This design was run with a modified .lib file in place of the original IHP SG13G2 PDK's. Gate delays, capacitances and power were changed (see the excerpt below), so these are not the results of the original IHP SG13G2. The PDK's .lef, .gds and wire RC files are unchanged.

## config.mk

```make
export PLATFORM = ihp-sg13g2
export DESIGN_NAME = aibcr3aux_actred_ctrl
export DESIGN_NICKNAME = d
export VERILOG_FILES = /design/src/rtl/aibcr3aux_actred_ctrl.sv
export SDC_FILE = /design/constraint.sdc
export NUM_CORES = 1
export LEC_CHECK = 0
export BUFFER_PORTS_ARGS = -buffer_cell sg13g2_buf_4
export CAP_MARGIN = 20
export CORE_MARGIN = 24
export CORE_UTILIZATION = 50
export CTS_BUF_LIST = sg13g2_buf_2
export DETAILED_ROUTE_END_ITERATION = 12
export GPL_TIMING_DRIVEN = 0
export LIB_FILES = /design/modified/sg13g2_stdcell_typ_1p20V_25C.lib
export MAX_ROUTING_LAYER = Metal4
export PLACE_DENSITY = 0.74
export SKIP_LAST_GASP = 1
export SLEW_MARGIN = 20
export SYNTH_ARGS = -nofsm -noshare
export SYNTH_HDL_FRONTEND = slang
export SYNTH_SLANG_ARGS = --single-unit
```

## constraint.sdc

```tcl
create_clock -name osc_clk -period 1.65 [get_ports osc_clk]
set_input_delay 0.33 -clock osc_clk [delete_from_list [all_inputs] [get_ports osc_clk]]
set_output_delay 0.33 -clock osc_clk [all_outputs]
set_load 0.01 [all_outputs]
```

## src/rtl/aibcr3aux_actred_ctrl.sv

```systemverilog
// rtl/aibcr3aux_actred_ctrl.sv - active-redundancy chain shift controller
// Shifts two configuration chains LSB first, captures the loopback and flags per-chain mismatches.
module aibcr3aux_actred_ctrl #(
   parameter int NBITS = 16,
   parameter int RXLAT = 2
) (
   input  logic             osc_clk,
   input  logic             dig_rstb,
   input  logic             start,
   input  logic             csr_actred_txen,
   input  logic [1:0]       csr_actred_chain_en,
   input  logic [NBITS-1:0] csr_actred_chain1_cfg,
   input  logic [NBITS-1:0] csr_actred_chain2_cfg,
   input  logic             rx_chain1,
   input  logic             rx_chain2,
   output logic             actred_chain1,
   output logic             actred_chain2,
   output logic             actred_shiften_chain1,
   output logic             actred_shiften_chain2,
   output logic             busy,
   output logic             done,
   output logic             aborted,
   output logic [1:0]       err
);

   localparam int CW = $clog2(NBITS + RXLAT + 1);
   localparam logic [CW-1:0] LAST_SHIFT = CW'(NBITS - 1);
   localparam logic [CW-1:0] LAST_DRAIN = CW'(NBITS + RXLAT - 1);
   localparam logic [CW-1:0] FIRST_CAP  = CW'(RXLAT);

   typedef enum logic [1:0] {IDLE, SHIFT, DRAIN, CHECK} state_t;

   state_t           state, state_nxt;
   logic [CW-1:0]    cnt;
   logic [NBITS-1:0] tx1, tx2, snap1, snap2, cap1, cap2;
   logic [1:0]       en_q;
   logic             accept, running;
   logic             d1_nxt, d2_nxt, s1_nxt, s2_nxt, done_nxt, busy_nxt;

   assign accept  = (state == IDLE) && start && csr_actred_txen;
   assign running = (state == SHIFT || state == DRAIN) && csr_actred_txen;

   always_ff @(posedge osc_clk or negedge dig_rstb) begin
      if (!dig_rstb) state <= IDLE;
      else           state <= state_nxt;
   end

   always_comb begin
      state_nxt = state;
      case (state)
         IDLE:  if (accept) state_nxt = SHIFT;
         SHIFT: if (!csr_actred_txen)    state_nxt = IDLE;
                else if (cnt == LAST_SHIFT) state_nxt = DRAIN;
         DRAIN: if (!csr_actred_txen)    state_nxt = IDLE;
                else if (cnt == LAST_DRAIN) state_nxt = CHECK;
         CHECK: state_nxt = IDLE;
         default: state_nxt = IDLE;
      endcase
   end

   // Next values of the registered outputs; the first bit comes straight from cfg on the start edge.
   always_comb begin
      d1_nxt   = 1'b0;
      d2_nxt   = 1'b0;
      s1_nxt   = 1'b0;
      s2_nxt   = 1'b0;
      done_nxt = (state == CHECK) && csr_actred_txen;
      busy_nxt = (state_nxt != IDLE);
      if (state == IDLE && state_nxt == SHIFT) begin
         s1_nxt = csr_actred_chain_en[0];
         s2_nxt = csr_actred_chain_en[1];
         d1_nxt = csr_actred_chain_en[0] & csr_actred_chain1_cfg[0];
         d2_nxt = csr_actred_chain_en[1] & csr_actred_chain2_cfg[0];
      end else if (state == SHIFT && state_nxt == SHIFT) begin
         s1_nxt = en_q[0];
         s2_nxt = en_q[1];
         d1_nxt = en_q[0] & tx1[0];
         d2_nxt = en_q[1] & tx2[0];
      end
   end

   always_ff @(posedge osc_clk or negedge dig_rstb) begin
      if (!dig_rstb) begin
         actred_chain1         <= 1'b0;
         actred_chain2         <= 1'b0;
         actred_shiften_chain1 <= 1'b0;
         actred_shiften_chain2 <= 1'b0;
         busy                  <= 1'b0;
         done                  <= 1'b0;
      end else begin
         actred_chain1         <= d1_nxt;
         actred_chain2         <= d2_nxt;
         actred_shiften_chain1 <= s1_nxt;
         actred_shiften_chain2 <= s2_nxt;
         busy                  <= busy_nxt;
         done                  <= done_nxt;
      end
   end

   // cnt tracks the cycle index from the first SHIFT output through the last DRAIN cycle.
   always_ff @(posedge osc_clk or negedge dig_rstb) begin
      if (!dig_rstb) begin
         cnt     <= '0;
         tx1     <= '0;
         tx2     <= '0;
         snap1   <= '0;
         snap2   <= '0;
         cap1    <= '0;
         cap2    <= '0;
         en_q    <= 2'b00;
         aborted <= 1'b0;
         err     <= 2'b00;
      end else if (accept) begin
         cnt     <= '0;
         tx1     <= {1'b0, csr_actred_chain1_cfg[NBITS-1:1]};
         tx2     <= {1'b0, csr_actred_chain2_cfg[NBITS-1:1]};
         snap1   <= csr_actred_chain1_cfg;
         snap2   <= csr_actred_chain2_cfg;
         cap1    <= '0;
         cap2    <= '0;
         en_q    <= csr_actred_chain_en;
         aborted <= 1'b0;
         err     <= 2'b00;
      end else begin
         if (state != IDLE && !csr_actred_txen) aborted <= 1'b1;
         if (running) begin
            cnt <= cnt + CW'(1);
            if (state == SHIFT) begin
               tx1 <= {1'b0, tx1[NBITS-1:1]};
               tx2 <= {1'b0, tx2[NBITS-1:1]};
            end
            if (cnt >= FIRST_CAP) begin
               cap1 <= {rx_chain1, cap1[NBITS-1:1]};
               cap2 <= {rx_chain2, cap2[NBITS-1:1]};
            end
         end
         if (state == CHECK && csr_actred_txen)
            err <= {en_q[1] && (cap2 != snap2), en_q[0] && (cap1 != snap1)};
      end
   end

endmodule
```

## ihp-sg13g2_excerpts/config.mk

```make
# Excerpt of ihp-sg13g2/config.mk
# The design's config.mk overrides what is set with ?=.
export DONT_USE_CELLS += \
sg13g2_lgcp_1 \
sg13g2_sighold \
sg13g2_slgcp_1 \
sg13g2_dfrbp_2
export IO_PLACER_V ?= Metal2
export IO_PLACER_H ?= Metal3
export CORE_MARGIN ?= 17.5
export PLACE_DENSITY ?= 0.65
export MIN_ROUTING_LAYER    ?= Metal2
export MAX_ROUTING_LAYER    ?= Metal5
```

## ihp-sg13g2_excerpts/tech.lef

```lef
# Excerpt of ihp-sg13g2/lef/sg13g2_tech.lef
LAYER Metal1
  TYPE ROUTING ;
  DIRECTION HORIZONTAL ;
  PITCH 0.42 ;
  WIDTH 0.16 ;
END Metal1
LAYER Metal2
  TYPE ROUTING ;
  DIRECTION VERTICAL ;
  PITCH 0.48 ;
  WIDTH 0.20 ;
END Metal2
LAYER Metal3
  TYPE ROUTING ;
  DIRECTION HORIZONTAL ;
  PITCH 0.42 ;
  WIDTH 0.20 ;
END Metal3
LAYER Metal4
  TYPE ROUTING ;
  DIRECTION VERTICAL ;
  PITCH 0.48 ;
  WIDTH 0.20 ;
END Metal4
LAYER Metal5
  TYPE ROUTING ;
  DIRECTION HORIZONTAL ;
  PITCH 0.42 ;
  WIDTH 0.20 ;
END Metal5
# Excerpt of ihp-sg13g2/lef/sg13g2_stdcell.lef
SITE CoreSite
  CLASS CORE ;
  SIZE 0.48 BY 3.78 ;
END CoreSite
```

## ihp-sg13g2_excerpts/setRC.tcl

```tcl
# Excerpt of ihp-sg13g2/setRC.tcl
# kohm/um and pF/um, for estimates until the routed wires are extracted.
set_layer_rc -layer Metal2 -resistance 2.53519E-03 -capacitance 1.69121E-04
set_layer_rc -layer Metal3 -resistance 1.54329E-03 -capacitance 1.82832E-04
set_layer_rc -layer Metal4 -resistance 6.31424E-04 -capacitance 1.66454E-04
set_layer_rc -layer Metal5 -resistance 6.84051E-04 -capacitance 8.57431E-05
set_wire_rc -signal -resistance 2.07259E-03 -capacitance 1.73072E-04
set_wire_rc -clock -resistance 2.48603E-03 -capacitance 1.44812E-04
```

## ihp-sg13g2_excerpts/modified/cells.lib

```liberty
/* Modified .lib (not the original IHP SG13G2 values) */
/* Excerpt of the modified library that the flow read. It holds, for a selection of cell families,
   the type with the most total area after synthesis of the first run. Some cells of the worst setup
   path after layout of the first run are included. Delay tables are given for some arcs of that
   path, cut to the rows and columns near its slews and loads. Of an arc's conditions, only those
   that set its delay on the path are kept. Further tables are examples, with their first few index
   points only. Everything else is left out. */
/* /design/modified/sg13g2_stdcell_typ_1p20V_25C.lib (modified) */
library (sg13g2_stdcell_typ_1p20V_25C) {
  delay_model : table_lookup;
  capacitive_load_unit (1,pf);
  leakage_power_unit : "1pW";
  time_unit : "1ns";
  voltage_unit : "1V";
  nom_voltage : 1.2;
  power_lut_template (POWER_7x7ds1) {
    variable_1 : input_transition_time;
    variable_2 : total_output_net_capacitance;
  }
  lu_table_template (TIMING_DELAY_7x7ds1) {
    variable_1 : input_net_transition;
    variable_2 : total_output_net_capacitance;
  }
  power_lut_template (passive_POWER_7x1ds1) {
    variable_1 : input_transition_time;
  }
  cell (sg13g2_a22oi_1) {
    area : 10.8486;
    cell_leakage_power : 244.402;
    pin (Y) {
      direction : "output";
      function : "!((A1*A2)+(B1*B2))";
      timing () {
        related_pin : "A1";
        timing_sense : negative_unate;
        timing_type : combinational;
        cell_rise (TIMING_DELAY_7x7ds1) {
          index_1 ("0.0186, 0.0966");
          index_2 ("0.001, 0.0234, 0.039");
          values ( \
            "0.0546161, 0.187406, 0.278498", \
            "0.0828483, 0.221045, 0.312514" \
          );
        }
      }
    }
    pin (A1) {
      direction : "input";
      capacitance : 0.00319672;
      rise_capacitance : 0.00317299;
      fall_capacitance : 0.00322045;
    }
    pin (A2) {
      direction : "input";
      capacitance : 0.00318856;
      rise_capacitance : 0.00324147;
      fall_capacitance : 0.00313566;
    }
    pin (B1) {
      direction : "input";
      capacitance : 0.00312901;
      rise_capacitance : 0.0032703;
      fall_capacitance : 0.00298772;
    }
    pin (B2) {
      direction : "input";
      capacitance : 0.00310585;
      rise_capacitance : 0.00317115;
      fall_capacitance : 0.00304056;
    }
  }
  cell (sg13g2_and2_1) {
    area : 9.072;
    cell_leakage_power : 217.424;
    pin (X) {
      direction : "output";
      function : "(A*B)";
      timing () {
        related_pin : "A";
        timing_sense : positive_unate;
        timing_type : combinational;
        cell_rise (TIMING_DELAY_7x7ds1) {
          index_1 ("0.0186, 0.0966");
          index_2 ("0.001, 0.0234");
          values ( \
            "0.107402, 0.218833", \
            "0.159549, 0.272557" \
          );
        }
      }
    }
    pin (A) {
      direction : "input";
      capacitance : 0.0022883;
      rise_capacitance : 0.00228993;
      fall_capacitance : 0.00228667;
    }
    pin (B) {
      direction : "input";
      capacitance : 0.00228251;
      rise_capacitance : 0.00233055;
      fall_capacitance : 0.00223447;
    }
  }
  cell (sg13g2_buf_16) {
    area : 45.36;
    cell_leakage_power : 3948.36;
    pin (X) {
      direction : "output";
      function : "A";
    }
    pin (A) {
      direction : "input";
      capacitance : 0.0139809;
      rise_capacitance : 0.0142154;
      fall_capacitance : 0.0137465;
    }
  }
  cell (sg13g2_buf_4) {
    area : 14.5152;
    pin (X) {
      direction : "output";
      function : "A";
      timing () {
        related_pin : "A";
        timing_sense : positive_unate;
        timing_type : combinational;
        cell_rise (TIMING_DELAY_7x7ds1) {
          index_1 ("0.0186, 0.0966, 0.174");
          index_2 ("0.001, 0.0936");
          values ( \
            "0.089287, 0.184555", \
            "0.141828, 0.238586", \
            "0.179007, 0.278881" \
          );
        }
      }
    }
    pin (A) {
      direction : "input";
      capacitance : 0.00303576;
      rise_capacitance : 0.00316454;
      fall_capacitance : 0.00290699;
    }
  }
  cell (sg13g2_dfrbpq_1) {
    area : 48.9888;
    cell_leakage_power : 694.302;
    pin (Q) {
      direction : "output";
      function : "IQ";
    }
    pin (CLK) {
      direction : "input";
      capacitance : 0.00249271;
      rise_capacitance : 0.00267242;
      fall_capacitance : 0.00228306;
      internal_power () {
        rise_power (passive_POWER_7x1ds1) {
          index_1 ("0.0186, 0.0966");
          values ( \
            "0.0125934, 0.012153" \
          );
        }
      }
    }
    pin (D) {
      direction : "input";
      capacitance : 0.00127766;
      rise_capacitance : 0.00126858;
      fall_capacitance : 0.00128675;
    }
    pin (RESET_B) {
      direction : "input";
      capacitance : 0.00457799;
      rise_capacitance : 0.00458693;
      fall_capacitance : 0.00457054;
    }
    ff (IQ,IQN) {
      clear : "RESET_B'";
      clocked_on : "CLK";
      next_state : "D";
    }
  }
  cell (sg13g2_dfrbpq_2) {
    area : 50.8032;
    pin (Q) {
      direction : "output";
      function : "IQ";
      timing () {
        related_pin : "CLK";
        timing_sense : non_unate;
        timing_type : rising_edge;
        cell_fall (TIMING_DELAY_7x7ds1) {
          index_1 ("0.0186, 0.0966");
          index_2 ("0.001, 0.0468");
          values ( \
            "0.198487, 0.272711", \
            "0.243204, 0.317342" \
          );
        }
      }
    }
    pin (CLK) {
      direction : "input";
      capacitance : 0.00250115;
      rise_capacitance : 0.00268116;
      fall_capacitance : 0.00229114;
    }
    pin (D) {
      direction : "input";
      capacitance : 0.00128095;
      rise_capacitance : 0.001272;
      fall_capacitance : 0.00128992;
    }
    pin (RESET_B) {
      direction : "input";
      capacitance : 0.00461765;
      rise_capacitance : 0.00462697;
      fall_capacitance : 0.00460988;
    }
    ff (IQ,IQN) {
      clear : "RESET_B'";
      clocked_on : "CLK";
      next_state : "D";
    }
  }
  cell (sg13g2_inv_1) {
    area : 5.4432;
    cell_leakage_power : 163.808;
    pin (Y) {
      direction : "output";
      function : "!(A)";
      timing () {
        related_pin : "A";
        timing_sense : negative_unate;
        timing_type : combinational;
        cell_rise (TIMING_DELAY_7x7ds1) {
          index_1 ("0.0186, 0.0966, 0.174");
          index_2 ("0.001, 0.0234, 0.039");
          values ( \
            "0.0246776, 0.101876, 0.153764", \
            "0.0478001, 0.152855, 0.20681", \
            "0.0593512, 0.193236, 0.253484" \
          );
        }
      }
    }
    pin (A) {
      direction : "input";
      capacitance : 0.00306817;
      rise_capacitance : 0.00312354;
      fall_capacitance : 0.00301281;
    }
  }
  cell (sg13g2_mux2_1) {
    area : 18.144;
    cell_leakage_power : 534.556;
    pin (X) {
      direction : "output";
      function : "(!S*A0)+(S*A1)";
      timing () {
        related_pin : "S";
        timing_sense : negative_unate;
        timing_type : combinational;
        when : "(A0 * !A1)";
        cell_fall (TIMING_DELAY_7x7ds1) {
          index_1 ("0.0186, 0.0966");
          index_2 ("0.001, 0.0234");
          values ( \
            "0.169101, 0.249714", \
            "0.20983, 0.290356" \
          );
        }
      }
      internal_power () {
        related_pin : "S";
        rise_power (POWER_7x7ds1) {
          index_1 ("0.0186, 0.0966");
          index_2 ("0.001, 0.0234");
          values ( \
            "0.00889523, 0.00926822", \
            "0.00880572, 0.0091598" \
          );
        }
      }
    }
    pin (A0) {
      direction : "input";
      capacitance : 0.00241908;
      rise_capacitance : 0.00245602;
      fall_capacitance : 0.00238213;
    }
    pin (A1) {
      direction : "input";
      capacitance : 0.00250961;
      rise_capacitance : 0.0025464;
      fall_capacitance : 0.00247282;
    }
    pin (S) {
      direction : "input";
      capacitance : 0.00439377;
      rise_capacitance : 0.00443403;
      fall_capacitance : 0.00435351;
    }
  }
  cell (sg13g2_nand2b_1) {
    area : 9.072;
    pin (Y) {
      direction : "output";
      function : "!(!A_N*B)";
      timing () {
        related_pin : "B";
        timing_sense : negative_unate;
        timing_type : combinational;
        cell_fall (TIMING_DELAY_7x7ds1) {
          index_1 ("0.0186, 0.0966");
          index_2 ("0.001, 0.0234");
          values ( \
            "0.0454265, 0.159007", \
            "0.0734029, 0.201559" \
          );
        }
      }
    }
    pin (A_N) {
      direction : "input";
      capacitance : 0.00188343;
      rise_capacitance : 0.00190856;
      fall_capacitance : 0.0018583;
    }
    pin (B) {
      direction : "input";
      capacitance : 0.00254131;
      rise_capacitance : 0.00264072;
      fall_capacitance : 0.00244191;
    }
  }
  cell (sg13g2_nand4_1) {
    area : 10.8864;
    cell_leakage_power : 155.672;
    pin (Y) {
      direction : "output";
      function : "!(A*B*C*D)";
    }
    pin (A) {
      direction : "input";
      capacitance : 0.00241167;
      rise_capacitance : 0.00243807;
      fall_capacitance : 0.00238525;
    }
    pin (B) {
      direction : "input";
      capacitance : 0.00252869;
      rise_capacitance : 0.00260986;
      fall_capacitance : 0.0024475;
    }
    pin (C) {
      direction : "input";
      capacitance : 0.00254442;
      rise_capacitance : 0.00263627;
      fall_capacitance : 0.00245256;
    }
    pin (D) {
      direction : "input";
      capacitance : 0.00251945;
      rise_capacitance : 0.00262187;
      fall_capacitance : 0.00241703;
    }
  }
  cell (sg13g2_nor2_1) {
    area : 7.2576;
    cell_leakage_power : 111.947;
    pin (Y) {
      direction : "output";
      function : "!(A+B)";
    }
    pin (A) {
      direction : "input";
      capacitance : 0.00258458;
      rise_capacitance : 0.00256035;
      fall_capacitance : 0.0026088;
    }
    pin (B) {
      direction : "input";
      capacitance : 0.0024812;
      rise_capacitance : 0.00254385;
      fall_capacitance : 0.00241854;
    }
  }
  cell (sg13g2_nor2_2) {
    area : 10.8864;
    pin (Y) {
      direction : "output";
      function : "!(A+B)";
      timing () {
        related_pin : "A";
        timing_sense : negative_unate;
        timing_type : combinational;
        cell_rise (TIMING_DELAY_7x7ds1) {
          index_1 ("0.0186, 0.0966, 0.174");
          index_2 ("0.001, 0.0234");
          values ( \
            "0.0464856, 0.12532", \
            "0.0740192, 0.16154", \
            "0.0880167, 0.189661" \
          );
        }
      }
    }
    pin (A) {
      direction : "input";
      capacitance : 0.00493282;
      rise_capacitance : 0.00489396;
      fall_capacitance : 0.00497168;
    }
    pin (B) {
      direction : "input";
      capacitance : 0.00476367;
      rise_capacitance : 0.00488845;
      fall_capacitance : 0.00463888;
    }
  }
  cell (sg13g2_o21ai_1) {
    area : 9.072;
    cell_leakage_power : 303.936;
    pin (Y) {
      direction : "output";
      function : "!((A1+A2)*B1)";
      timing () {
        related_pin : "B1";
        timing_sense : negative_unate;
        timing_type : combinational;
        when : "(!A1 * A2)";
        cell_rise (TIMING_DELAY_7x7ds1) {
          index_1 ("0.0186, 0.0966");
          index_2 ("0.001, 0.0234, 0.039");
          values ( \
            "0.0267355, 0.10594, 0.159274", \
            "0.0509918, 0.150201, 0.204695" \
          );
        }
      }
    }
    pin (A1) {
      direction : "input";
      capacitance : 0.00316926;
      rise_capacitance : 0.00325633;
      fall_capacitance : 0.00308218;
    }
    pin (A2) {
      direction : "input";
      capacitance : 0.00314016;
      rise_capacitance : 0.00331589;
      fall_capacitance : 0.00296444;
    }
    pin (B1) {
      direction : "input";
      capacitance : 0.00301705;
      rise_capacitance : 0.00310164;
      fall_capacitance : 0.00293246;
    }
  }
  cell (sg13g2_xnor2_1) {
    area : 14.5152;
    cell_leakage_power : 346.685;
    pin (Y) {
      direction : "output";
      function : "!(A^B)";
      timing () {
        related_pin : "A";
        timing_sense : non_unate;
        timing_type : combinational;
        cell_rise (TIMING_DELAY_7x7ds1) {
          index_1 ("0.0186, 0.0966");
          index_2 ("0.001, 0.0234, 0.039");
          values ( \
            "0.0609236, 0.208785, 0.309509", \
            "0.0917703, 0.244813, 0.345944" \
          );
        }
      }
      internal_power () {
        related_pin : "B";
        rise_power (POWER_7x7ds1) {
          index_1 ("0.0186, 0.0966, 0.174");
          index_2 ("0.001, 0.0234");
          values ( \
            "0.00827285, 0.00823846", \
            "0.00792217, 0.00808612", \
            "0.00792797, 0.00810062" \
          );
        }
      }
    }
    pin (A) {
      direction : "input";
      capacitance : 0.00539692;
      rise_capacitance : 0.00542878;
      fall_capacitance : 0.00536506;
    }
    pin (B) {
      direction : "input";
      capacitance : 0.00488478;
      rise_capacitance : 0.00490523;
      fall_capacitance : 0.00486433;
    }
  }
}
```

Results with the modified .lib:
# ---- After elaboration in Yosys (flattened, before gate mapping)
# Index checks and enable logic that the tools add are counted.
dict set report word_totals {
  register_bits 114
  latchBits 0
  ram_bits 0
  romBits 0
  wordCells 84
  memories 0
}
dict set report classes {
  n_addsub 1
  multipliers 0
  n_div 0
  order_cmp 1
  n_eq_ne 8
  n_shift 0
  muxes 32
  bitwise_logic 4
  reduce_logical 21
}
# operator count
set ops {}
lappend ops {{$mux W16} 12}
lappend ops {{$ne A16 B16 Y1} 2}
lappend ops {{$mux W2} 7}
lappend ops {{$reduce_bool A2 Y1} 7}
lappend ops {{$mux W1} 10}
lappend ops {{$mux W5} 2}
lappend ops {{$logic_and A1 B1 Y1} 9}
lappend ops {{$pmux W2 S4} 1}
lappend ops {{$add A5 B1 Y5 const B} 1}
lappend ops {{$eq A5 B4 Y1 const B} 1}
lappend ops {{$eq A5 B5 Y1 const B} 1}
lappend ops {{$ge A5 B2 Y1 const B} 1}
lappend ops {{$and A1 B1 Y1} 4}
lappend ops {{$eq A2 B1 Y1 const B} 2}
lappend ops {{$eq A2 B2 Y1 const B} 2}
lappend ops {{$reduce_and A2 Y1} 2}
lappend ops {{$logic_not A2 Y1} 1}
lappend ops {{$logic_not A1 Y1} 1}
lappend ops {{$logic_or A1 B1 Y1} 1}

# ---- Logic depth before layout (Yosys ltp)
# Gate-level depths: netlist of the first run.
dict set report logic_depth {
  ltp_word 9
  depth_mapped 8
  ltp_nobuf 5
}

# ---- Least setup slack after synthesis of the first run
# Ideal clock, no wire load.
dict set report synth_timing {
  path_kind {input port to flip-flop}
  from {input csr_actred_txen}
  to {register cap1[10]}
  setup_time_ns 0.148
  arrival_time_ns 1.225
  required_ns 1.502
  path_slack_ns 0.277
  stages 8
  n_path_buf 4
  cell_sequence {buf_4 nand2_1 nand2b_1 buf_4 o21ai_1 buf_8 buf_16 mux2_1}
}
dict set report synth_via {
  elab_chain_cells 3
  word_cells_on_any_way 6
  classes_between {mux: 1; reduce/logical: 5}
}
# element line
set synth_lines {}
lappend synth_lines {{start: declaration} 10} ;# input logic csr_actred_txen,
lappend synth_lines {{$logic_and A1 B1 Y1 (on tied branches)} {40, 41}}
lappend synth_lines {{$reduce_bool A2 Y1 (no source line)} n/a}
lappend synth_lines {{$reduce_and A2 Y1 (no source line)} n/a}
lappend synth_lines {{end signal: assignment} 133} ;# cap1 <= {rx_chain1, cap1[NBITS-1:1]};
lappend synth_lines {{end: declaration} 35} ;# logic [NBITS-1:0] tx1, tx2, snap1, snap2, cap1, cap2;
# Several ways; a longest one is shown, not always the timed one.
# A chain may end at the register's enable or synchronous reset.

# ---- Worst setup path in the final report of the first run
dict set report layout_timing {
  from {register state[0]}
  to {register cap2[4]}
}
dict set report layout_via {
  elab_chain_cells 5
  word_cells_on_any_way 11
  classes_between {eq/ne: 2; mux: 1; reduce/logical: 8}
}
# element line
set layout_lines {}
lappend layout_lines {{start: declaration} 33} ;# state_t state, state_nxt;
lappend layout_lines {{start signal: assignment} 45} ;# else state <= state_nxt;
lappend layout_lines {{$eq A2 B1 Y1, or another cell as far along} 41} ;# assign running = (state == SHIFT || state == DRAIN) && csr_actred_txen;
lappend layout_lines {{$logic_or A1 B1 Y1 / $logic_and A1 B1 Y1 (equally long branches)} {41, 40}}
lappend layout_lines {{$logic_and A1 B1 Y1 (on tied branches)} {41, 40}}
lappend layout_lines {{$reduce_bool A2 Y1 (no source line)} n/a}
lappend layout_lines {{$reduce_and A2 Y1 (no source line)} n/a}
lappend layout_lines {{end signal: assignment} 134} ;# cap2 <= {rx_chain2, cap2[NBITS-1:1]};
lappend layout_lines {{end: declaration} 35}
# Several ways; a longest one is shown, not always the timed one.

# ---- The excerpt's cells in the synthesized netlist of the first run
# cell_type count area_um2
set synth_cell_usage {}
lappend synth_cell_usage {dfrbpq_1 112 5486.7}
lappend synth_cell_usage {mux2_1 118 2141.0}
lappend synth_cell_usage {xnor2_1 33 479.0}
lappend synth_cell_usage {and2_1 36 326.6}
lappend synth_cell_usage {buf_16 4 181.4}
lappend synth_cell_usage {nand4_1 10 108.9}
lappend synth_cell_usage {buf_4 6 87.1}
lappend synth_cell_usage {nor2_1 7 50.8}
lappend synth_cell_usage {o21ai_1 5 45.4}
lappend synth_cell_usage {inv_1 7 38.1}
lappend synth_cell_usage {a22oi_1 3 32.5}
lappend synth_cell_usage {nand2b_1 1 9.1}
lappend synth_cell_usage {{other types (14)} 56 606.0}
lappend synth_cell_usage {total 398 9592.6}

# ---- Worst setup path after layout of the first run, arc by arc
# Loads are pin plus wire capacitance. Wire resistance can move a delay away from a plain table lookup.
dict set report layout_launch {
  path_kind {flip-flop to flip-flop}
  launch_clock_arrival_ns 0.4114
}
# cell_type arc edges input_wire_delay_ns input_slew_ns load_pF cell_delay_ns t_out_ns
set layout_arcs {}
lappend layout_arcs {dfrbpq_2 {CLK -> Q} {rise -> fall} 0.0000 0.0913 0.0144 0.2618 0.6731}
lappend layout_arcs {buf_16 {A -> X} {fall -> fall} 0.0001 0.0417 0.0372 0.1014 0.7746}
lappend layout_arcs {nor2_2 {A -> Y} {fall -> rise} 0.0004 0.0295 0.0111 0.0863 0.8613}
lappend layout_arcs {nand2b_1 {B -> Y} {rise -> fall} 0.0001 0.0744 0.0043 0.0836 0.9450}
lappend layout_arcs {buf_4 {A -> X} {fall -> fall} 0.0000 0.0523 0.0126 0.1092 1.0542}
lappend layout_arcs {buf_4 {A -> X} {fall -> fall} 0.0002 0.0321 0.0399 0.1205 1.1749}
lappend layout_arcs {o21ai_1 {B1 -> Y} {fall -> rise} 0.0003 0.0555 0.0096 0.0723 1.2474}
lappend layout_arcs {buf_8 {A -> X} {rise -> rise} 0.0001 0.1319 0.0653 0.1642 1.4118}
lappend layout_arcs {buf_16 {A -> X} {rise -> rise} 0.0013 0.0604 0.0205 0.1008 1.5140}
lappend layout_arcs {buf_4 {A -> X} {rise -> rise} 0.0003 0.0265 0.0522 0.1469 1.6612}
lappend layout_arcs {mux2_1 {S -> X} {rise -> fall} 0.0005 0.0839 0.0034 0.2118 1.8734}
dict set report layout_capture {
  arrival_time_ns 1.8734
  required_ns 1.9384
  path_slack_ns 0.0650
}

Results with the modified .lib:
==> results of run 1 <==
## Yosys cell counts, drive strengths merged
master,instances
xor2,5
inv,7
nand3b,2
dfrbpq,112
nand2,13
mux2,120
xnor2,33
and2,36
and4,1
o21ai,5
a22oi,3
nor4,2
nor3,2
a21oi,3
nor2b,1
nor2,7
nand3,11
nand2b,1
nand4,10
buf,24
## worst max-delay path, cell delays in order (launching register included)
cell	delay (ns)
dfrbpq_2	0.26
buf_16	0.10
nor2_2	0.09
nand2b_1	0.08
buf_4	0.11
buf_4	0.12
o21ai_1	0.07
buf_8	0.16
buf_16	0.10
buf_4	0.15
mux2_1	0.21
## registers in the layout, summed over array words and instances, names as in the netlist, 2 cells and up
register	count
err	2
cap1	16
snap1	16
tx2	15
snap2	16
cnt	5
state	2
cap2	16
en_q	2
tx1	15
## kinds of logic after synthesis
| logic type | Yosys count |
|---|---|
| multiplexers | 120 |
| AO/OA/AOI/OAI | 11 |
| buffers and inverters | 31 |
| flip-flops | 112 |
| AND/OR/NAND/NOR | 86 |
| XOR/XNOR | 38 |
## through the flow
stage	utilization	instance area [µm²]	hold WS [ns]
floorplan	-	9590	0.321
global placement	0.562	10300	0.329
detailed placement	0.577	10600	0.339
CTS	0.590	10800	0.0466
global route	0.591	10800	0.00785
finish	0.591	10800	0.0788
## area by class of cell
class	count	area, µm²
fillers	918	7480
multi-input cells	255	3630
clock buffers	17	154
flip-flops and latches	112	5490
inverters	7	38.1
repair buffers	87	1050
plain buffers	24	448
## path summary, 6_finish.rpt
check                                 from  endpoint  cells after the start
max                               state[0]   cap2[4]                     10
min reg2reg                         err[1]    err[1]                      2
max reg2reg                       state[0]   cap2[4]                     10
max in group asynchronous         dig_rstb  state[1]                      4
min                        csr_actred_txen   aborted                      2
min in group asynchronous         dig_rstb    tx2[7]                      2
## per-layer routing
metal	GRT usage	vias to the layer above	share of wire
Metal1	-	1670	-
Metal2	0.154	1487	0.52
Metal3	0.108	19	0.47
Metal4	0	0	0.0070
Metal5	-	-	0
## power by group through the flow
| stage | Combinational (W) | Sequential (W) | Clock [W] |
|---|---|---|---|
| 3_5_place_dp | 0.00202 | 0.00615 | 0 |
| 4_1_cts | 0.00208 | 0.00603 | 0.000839 |
| 2_1_floorplan | 0.00157 | 0.00601 | 0 |
| 5_1_grt | 0.00226 | 0.00610 | 0.000930 |
| 6_report | 0.00209 | 0.00602 | 0.000815 |
| 3_3_place_gp | 0.00192 | 0.00613 | 0 |
## repair_timing
item / in CTS / in global routing
resized for setup: 21 / 4
setup buffers: 0 / 2
pin swaps: 1 / 0
setup endpoints to repair: 80 / 64
==> flow_metrics.py, run 1 <==
metrics = {
    "synthesis": {
        "synth-seq-area-share": 0.572,
        "syn-instance-count": 398,
        "syn_area_um2": 9590,
        "synth-compound-area-share": 0.0110,
        "synthTopCellsByArea": "dfrbpq_1 57%, mux2_1 22%, xnor2_1 5.0%, and2_1 3.4%, buf_16 1.9%",
        "yosysTopAreaCell": "dfrbpq_1",
        "avgSynthCellArea_um2": 24.1,
        "yosys.area_share.simple": 0.0815,
        "synth_nets": 438,
        "ys_types": 26,
        "synth_top_area_share": 0.572,
        "yosys_warnings": 1,
        "synthXorXnorAreaFrac": 0.0575,
        "synth_comb_area_leader": "multiplexers",
        "synth-seq-cells": 112,
        "synth_mux_area_frac": 0.227,
    },
    "final_layout": {
        "areaGrowthSynthToFinish_pct": 12.7,
        "mostFrequentLayoutCells": "118 x mux2_1, 111 x dfrbpq_1, 58 x buf_4",
        "final_layout_size_suffix_gt1_frac": 0.207,
        "layout_commonest_cell": "mux2_1",
        "nets": 544,
        "diodes": 0,
        "finalNonFillerCells": 502,
    },
    "clock_tree": {
        "numClockSinks": 112,
        "cts.path.max_buffers": 2,
        "clockRootBuffer": "buf_2",
        "hold_buffers": 0,
        "cts_made_buffers": 17,
        "clock_latency_ns": 0.43,
        "h-tree-depth": 4,
        "clk_pin_slew_ns": 0.10,
        "cts_tree": "built",
    },
    "placement": {
        "dp_hpwl_mm": 12.5,
        "dp.cells": 483,
        "dp_worst_setup_slack_ns": -1.01,
        "gp_congestion": 0.600,
        "io_buffers": 47,
    },
    "floorplanning": {
        "tapCellCount": 0,
        "rows": 35,
        "die_h_um": 187,
        "die_area_um2": 34800,
        "start_util": 0.525,
        "ios": 49,
        "fp.dieW_um": 187,
        "placeableCoreArea_um2": 18300,
    },
    "setup_path": {
        "end_kind": "flop",
        "crit_fanout": 8,
        "arrival_ns": 1.87,
        "rrSetupSlack_ns": 0.07,
        "required_ns": 1.94,
        "critPathLaunchType": "flop",
        "path_class": "reg -> reg",
    },
    "timing": {
        "worst_pin_slew_ns": 0.295,
        "relSlewSlack": 0.882,
        "timing.final.ws_setup_ns": 0.0650,
        "setup_viol": 0,
        "tns_ns": 0,
        "fin_worst_skew_ns": 0.0146,
        "drv_slew": 0,
        "fmax_mhz": 631,
        "rsz0062_at_grt": "yes",
        "fin_crit_ns": 1.58,
        "drv_fanout": 1,
        "hold_viol": 0,
        "post-route-period-util": 0.961,
    },
    "power_and_ir_drop": {
        "ir_drop_v": 0.0136,
        "power_w": 0.00892,
        "switching_power_w": 0.00150,
        "pwr-share-clk": 0.091,
        "leakage_nw": 1130,
        "intPower_w": 0.00742,
        "pwr-share-comb": 0.234,
        "p_sw_frac": 0.168,
        "power.density_nw_per_um2": 825,
        "pwr-share-seq": 0.675,
    },
    "grt": {
        "grt_pass1_vias": 3631,
        "grt_pass1_wl_mm": 25.0,
        "antenna_found_initial": 0,
        "grt_overflow": 0,
        "grt_max_degree": 17,
        "grt_usage": 0.0893,
    },
    "drt": {
        "vias_per_cell": 6.33,
        "via_count": 3176,
        "drtIter0Drc": 132,
        "post_drt_wl_per_cell_um": 31.7,
        "drc_errors": 0,
        "postRouteAntennaNets": 0,
        "metal3_wirelength_mm": 7.44,
        "firstDrtPassIters": 4,
        "wl_metal4_um": 112,
        "wirelength_mm": 15.9,
        "drt-metal2-wl_mm": 8.34,
    },
    "outcome": {
        "status": "finished, violations left",
        "violations": "fanout limit",
    },
    "min_path": {
        "worstHoldPathType": "in -> reg",
    },
    "run": {
        "maxCapViolCount": 0,
    },
}
No activity file was read; power rests on OpenSTA's default activity.
==> run 2, diff against run 1 <==
BUFFER_PORTS_ARGS = -buffer_cell sg13g2_buf_2   (was -buffer_cell sg13g2_buf_4)
SLEW_MARGIN = 30   (was 20)
Results with the modified .lib:
==> run 2 against run 1 <==
  * The run still ends with fanout limit unresolved
  * Power shrank 0.67%
  * Count of clock-buffer cells in the layout unchanged
  * Critical path depth is the same
  * Worst hold slack improved by 0.0061 ns
  * Wire length down 0.79%
  * Utilization shrank 1.3 points
  * Combinational power decreased by 3%
  * Global-route usage shrank 0.071 points
  * Register-to-register slack hardly changed
  * Non-clock buffer count stayed put
  * Critical path type unchanged
  * Critical endpoint is now cap2[6]
  * Largest cell class unchanged
  * Highest routed layer unchanged
==> flow_metrics.py, run 2 (synthesized netlist as in run 1, its figures left out) <==
metrics = {
    "timing": {
        "rsz0062_at_grt": "yes",
        "drv_fanout": 1,
        "post-route-period-util": 0.958,
        "hold_viol": 0,
        "relSlewSlack": 0.887,
        "worst_pin_slew_ns": 0.284,
        "fmax_mhz": 632,
        "holdWs_ns": 0.0849,
        "fin_worst_skew_ns": 0.0121,
        "setup_viol": 0,
        "fin_crit_ns": 1.58,
        "drv_slew": 0,
    },
    "grt": {
        "grt_max_degree": 17,
        "grt_pass1_vias": 3560,
        "grt_overflow": 0,
        "antenna_found_initial": 0,
        "grt_pass1_wl_mm": 24.8,
        "grt_usage": 0.0886,
    },
    "setup_path": {
        "critPathLaunchType": "flop",
        "end_kind": "flop",
        "r2r-end": "cap2[6]",
        "path_common_cell": "buf_4",
        "ff2ff_path_depth": 10,
        "required_ns": 1.94,
        "cp_num_buf_inv": 6,
        "critPathSlowestCell": "dfrbpq_2",
        "arrival_ns": 1.87,
        "crit_fanout": 8,
        "r2r-start": "state[0]",
        "worstPathCellList": "buf_16, nor2_2, nand2b_1, buf_4, buf_4, o21ai_1, buf_8, buf_16, buf_4, mux2_1",
        "slowest_delay_ns": 0.26,
        "rrSetupSlack_ns": 0.07,
        "path_class": "reg -> reg",
        "critical-path-top-delay-family": "buffers and inverters",
    },
    "floorplanning": {
        "ios": 49,
        "placeableCoreArea_um2": 18300,
        "die_h_um": 187,
        "die_area_um2": 34800,
        "tapCellCount": 0,
        "rows": 35,
        "start_util": 0.525,
        "fp.dieW_um": 187,
    },
    "drt": {
        "drtIter0Drc": 111,
        "post_drt_wl_per_cell_um": 31.4,
        "wirelength_mm": 15.8,
        "postRouteAntennaNets": 0,
        "via_count": 3152,
        "firstDrtPassIters": 4,
        "metal3_wirelength_mm": 7.30,
        "wl_metal4_um": 388,
        "drt-metal2-wl_mm": 8.08,
        "vias_per_cell": 6.28,
        "drc_errors": 0,
        "top_layer_used": "Metal4",
    },
    "clock_tree": {
        "cts_tree": "built",
        "clock_latency_ns": 0.42,
        "clk_pin_slew_ns": 0.09,
        "cts_made_buffers": 17,
        "hold_buffers": 0,
        "h-tree-depth": 4,
        "cts.path.max_buffers": 2,
        "numClockSinks": 112,
        "clockRootBuffer": "buf_2",
    },
    "final_layout": {
        "layout_commonest_cell": "mux2_1",
        "finalNonFillerCells": 502,
        "areaGrowthSynthToFinish_pct": 10.1,
        "fillers": 941,
        "mostFrequentLayoutCells": "118 x mux2_1, 111 x dfrbpq_1, 77 x buf_2",
        "nets": 544,
        "final_layout_size_suffix_gt1_frac": 0.207,
        "diodes": 0,
    },
    "run": {
        "maxCapViolCount": 0,
    },
    "min_path": {
        "holdPathStages": 2,
        "worstHoldPathType": "in -> reg",
        "hold_path_end": "aborted",
        "min_from": "csr_actred_txen",
    },
    "power_and_ir_drop": {
        "ir_drop_v": 0.00675,
        "power.density_nw_per_um2": 839,
        "leakage_nw": 1140,
    },
    "outcome": {
        "violations": "fanout limit",
        "status": "finished, violations left",
    },
    "placement": {
        "dp.cells": 483,
        "io_buffers": 47,
        "dp_hpwl_mm": 12.6,
        "gp_congestion": 0.599,
    },
}
==> run 2: cell types whose count changed in the layout (fill, tap and decap cells not counted) <==
cell / delta
buf_4: -48
buf_2: +47
buf_8: +1
==> run 2: metal layers <==
layer | vias up | track usage
Metal4 | 0 | 0.000911
Metal5 | - | -
Metal3 | 29 | 0.107
Metal2 | 1453 | 0.153
Metal1 | 1670 | -
==> run 2: final cells by class <==
cell class                      instances  area [µm²]  area share
Timing Repair Buffer                   87         806      0.0763
Buffer                                 24         448      0.0424
Clock buffer                           17         154      0.0146
Sequential cell                       112        5490       0.520
Inverter                                7        38.1     0.00361
Multi-Input combinational cell        255        3630       0.344
==> run 2: where the power goes <==
part	internal, W	switching [W]
Combinational	0.00143	0.000598
Clock	0.000320	0.000480
Sequential	0.00562	0.000413
Total	0.00737	0.00149
==> run 2: worst max path at each step <==
stage | to | slack [ns] | cells past startpoint | start
2_1_floorplan | cap1[10] | 0.28 | 8 | csr_actred_txen
3_3_place_gp | aborted | -0.59 | 1 | dig_rstb
3_5_place_dp | tx2[2] | -0.97 | 11 | csr_actred_txen
4_1_cts | cap2[6] | 0.01 | 10 | state[0]
5_1_grt | cap2[6] | -0.02 | 10 | state[0]
6_report | cap2[6] | 0.07 | 10 | state[0]
==> run 2: repair_timing <==
| action | in CTS | in global routing |
|---|---|---|
| pin swaps | 1 | 0 |
| endpoints found under the setup margin | 73 | 58 |
| hold endpoints to repair | 0 | 0 |
| setup buffers | 2 | 0 |
| resized for setup | 20 | 6 |
==> run 2: worst register-to-register path, stage by stage (launching register included) <==
cell and delay, ns:
dfrbpq_2 0.26, buf_16 0.10, nor2_2 0.08, nand2b_1 0.08, buf_4 0.11, buf_4 0.12, o21ai_1 0.07, buf_8 0.16
buf_16 0.10, buf_4 0.15, mux2_1 0.23
==> run 2: metrics by stage <==
| step | cell area, µm² | setup WS [ns] | TNS [ns] | util | total power [W] |
|---|---|---|---|---|---|
| CTS | 10500 | 0.00988 | 0 | 0.576 | 0.00890 |
| finish | 10600 | 0.0688 | 0 | 0.578 | 0.00886 |
| global placement | 10000 | -0.595 | -64.71 | 0.548 | 0.00801 |
| global route | 10600 | -0.0201 | -0.0201 | 0.578 | 0.00923 |
| floorplan | 9590 | 0.277 | 0 | - | 0.00758 |
| detailed placement | 10300 | -0.965 | -45.67 | 0.563 | 0.00813 |
==> run 3, diff against run 2 <==
CORE_UTILIZATION = 60   (was 50)
PLACE_DENSITY = 0.86   (was 0.74)
SETUP_SLACK_MARGIN = 0.5   (was default)
Results with the modified .lib:
==> run 3 against run 2 <==
  * The flow finishes with violations (fanout limit, setup timing)
  * Cell count up 15%
  * Count of clock-buffer cells in the layout up 15
  * Sequential power up 0.8%
  * Sequential share of layout area down 9.0 points
  * Via count up 21%
  * Worst hold slack worse by 0.035 ns
  * Global-route usage up 2.1 points
  * Maximum frequency down 7.7%
  * Clock power up 46%
  * Highest routed layer unchanged
==> flow_metrics.py, run 3 (synthesized netlist as in run 1, its figures left out) <==
metrics = {
    "drt": {
        "wl_metal4_um": 758,
        "via_count": 3816,
        "drt-metal2-wl_mm": 11.8,
        "post_drt_wl_per_cell_um": 36.9,
        "metal3_wirelength_mm": 8.86,
        "drtIter0Drc": 285,
        "firstDrtPassIters": 4,
        "drc_errors": 0,
        "postRouteAntennaNets": 0,
        "wirelength_mm": 21.4,
        "vias_per_cell": 6.59,
    },
    "floorplanning": {
        "tapCellCount": 0,
        "placeableCoreArea_um2": 15300,
        "die_h_um": 174,
        "fp.dieW_um": 174,
        "ios": 49,
        "start_util": 0.628,
        "die_area_um2": 30400,
        "rows": 32,
    },
    "timing": {
        "tns_ns": -0.909,
        "fin_crit_ns": 1.71,
        "post-route-period-util": 1.04,
        "fin_worst_skew_ns": 0.0289,
        "worst_pin_slew_ns": 0.324,
        "relSlewSlack": 0.871,
        "setup_viol": 29,
        "timing.final.ws_setup_ns": -0.0624,
        "drv_fanout": 1,
        "drv_slew": 0,
        "hold_viol": 0,
        "fmax_mhz": 584,
        "rsz0062_at_grt": "yes",
    },
    "power_and_ir_drop": {
        "switching_power_w": 0.00189,
        "power.density_nw_per_um2": 810,
        "pwr-share-comb": 0.300,
        "ir_drop_v": 0.0118,
        "pwr-share-clk": 0.113,
        "pwr-share-seq": 0.587,
        "intPower_w": 0.00846,
        "leakage_nw": 680,
        "power_w": 0.0104,
        "p_sw_frac": 0.183,
    },
    "final_layout": {
        "finalNonFillerCells": 579,
        "mostFrequentLayoutCells": "118 x mux2_1, 108 x dfrbpq_1, 85 x buf_2",
        "layout_commonest_cell": "mux2_1",
        "final_layout_size_suffix_gt1_frac": 0.292,
        "areaGrowthSynthToFinish_pct": 33.3,
        "final_util": 0.837,
        "nets": 606,
        "diodes": 0,
    },
    "placement": {
        "dp_hpwl_mm": 12.3,
        "dp_worst_setup_slack_ns": -0.689,
        "dp.cells": 483,
        "gp_congestion": 0.656,
        "io_buffers": 47,
    },
    "clock_tree": {
        "cts_tree": "built",
        "h-tree-depth": 4,
        "cts_made_buffers": 17,
        "clk_pin_slew_ns": 0.11,
        "numClockSinks": 112,
        "clock_latency_ns": 0.46,
        "hold_buffers": 0,
        "clockRootBuffer": "buf_2",
        "cts.path.max_buffers": 2,
    },
    "grt": {
        "antenna_found_initial": 0,
        "grt_overflow": 0,
        "grt_pass1_vias": 3822,
        "grt_max_degree": 17,
        "grt_usage": 0.109,
        "grt_pass1_wl_mm": 27.5,
    },
    "min_path": {
        "min_from": "csr_actred_txen",
        "worstHoldPathType": "in -> reg",
    },
    "run": {
        "maxCapViolCount": 0,
    },
    "setup_path": {
        "r2r-start": "state[0]",
        "cp-startpoint": "state[0]",
        "arrival_ns": 2.03,
        "end_kind": "flop",
        "crit_fanout": 5,
        "critPathLaunchType": "flop",
        "required_ns": 1.96,
        "path_class": "reg -> reg",
    },
    "outcome": {
        "status": "finished, violations left",
        "violations": "fanout limit, setup timing",
    },
}
[run 3: cell count changes in the layout (fill, tap and decap cells not counted), moves of 5 or more]
cell,change
buf_2,+8
buf_1,+25
buf_8,+16
nor2_2,+5
nor2_1,-5
buf_16,+37
buf_4,-9
[run 3: timing repair]
action / 4_1_cts / 5_1_grt
pin swaps: 17 / 9
cloned: 0 / 0
gates resized for setup: 86 / 77
setup buffers: 39 / 25
setup endpoints to repair: 110 / 134
hold endpoints to repair: 0 / 1
[run 3: worst max-delay path: stages (launching register included)]
cell and delay, ns:
dfrbpq_2 0.27, buf_16 0.09, buf_2 0.11, xor2_1 0.19
nand2_2 0.14, o21ai_1 0.19, buf_8 0.18, buf_16 0.10
buf_1 0.10, mux2_1 0.21
[run 3: through the flow]
step	hold WS [ns]	instance area, µm²
2_1_floorplan	0.321	9690
3_3_place_gp	0.325	10100
3_5_place_dp	0.339	10400
4_1_cts	0.0183	11700
5_1_grt	-0.0151	12800
6_report	0.0495	12800
[run 3: path summary, 6_finish.rpt]
| check | slack, ns | cells past startpoint | endpoint |
|---|---|---|---|
| worst min register to register | 0.38 | 2 | tx2[14] |
| worst min-delay path | 0.05 | 2 | aborted |
| worst max-delay path | -0.06 | 9 | cap2[8] |
| worst max register to register | -0.06 | 9 | cap2[8] |
| max in group asynchronous | 0.49 | 5 | snap2[1] |
| min in group asynchronous | 0.48 | 3 | tx1[0] |
[run 3: layout make-up]
type / count / area (µm²)
Sequential cell: 112 / 5490
Multi-Input combinational cell: 255 / 3670
Fill cell: 421 / 2490
Timing Repair Buffer: 149 / 2460
Buffer: 24 / 835
Clock buffer: 32 / 290
Inverter: 7 / 38.1
[run 3: power groups by stage]
| stage | sequential [W] | combinational [W] | clock (W) |
|---|---|---|---|
| final | 0.00609 | 0.00311 | 0.00117 |
| after global routing | 0.00615 | 0.00325 | 0.00127 |
| after CTS | 0.00603 | 0.00250 | 0.00113 |
| after detailed placement | 0.00615 | 0.00201 | 0 |
| after global placement | 0.00614 | 0.00189 | 0 |
| after floorplan | 0.00601 | 0.00160 | 0 |
[run 3: routing by layer]
metal / up-vias / part of all wire / track usage
Metal1: 1808 / - / -
Metal2: 1885 / 0.55 / 0.195
Metal3: 123 / 0.41 / 0.125
Metal4: 0 / 0.035 / 0.00304
Metal5: - / 0 / -
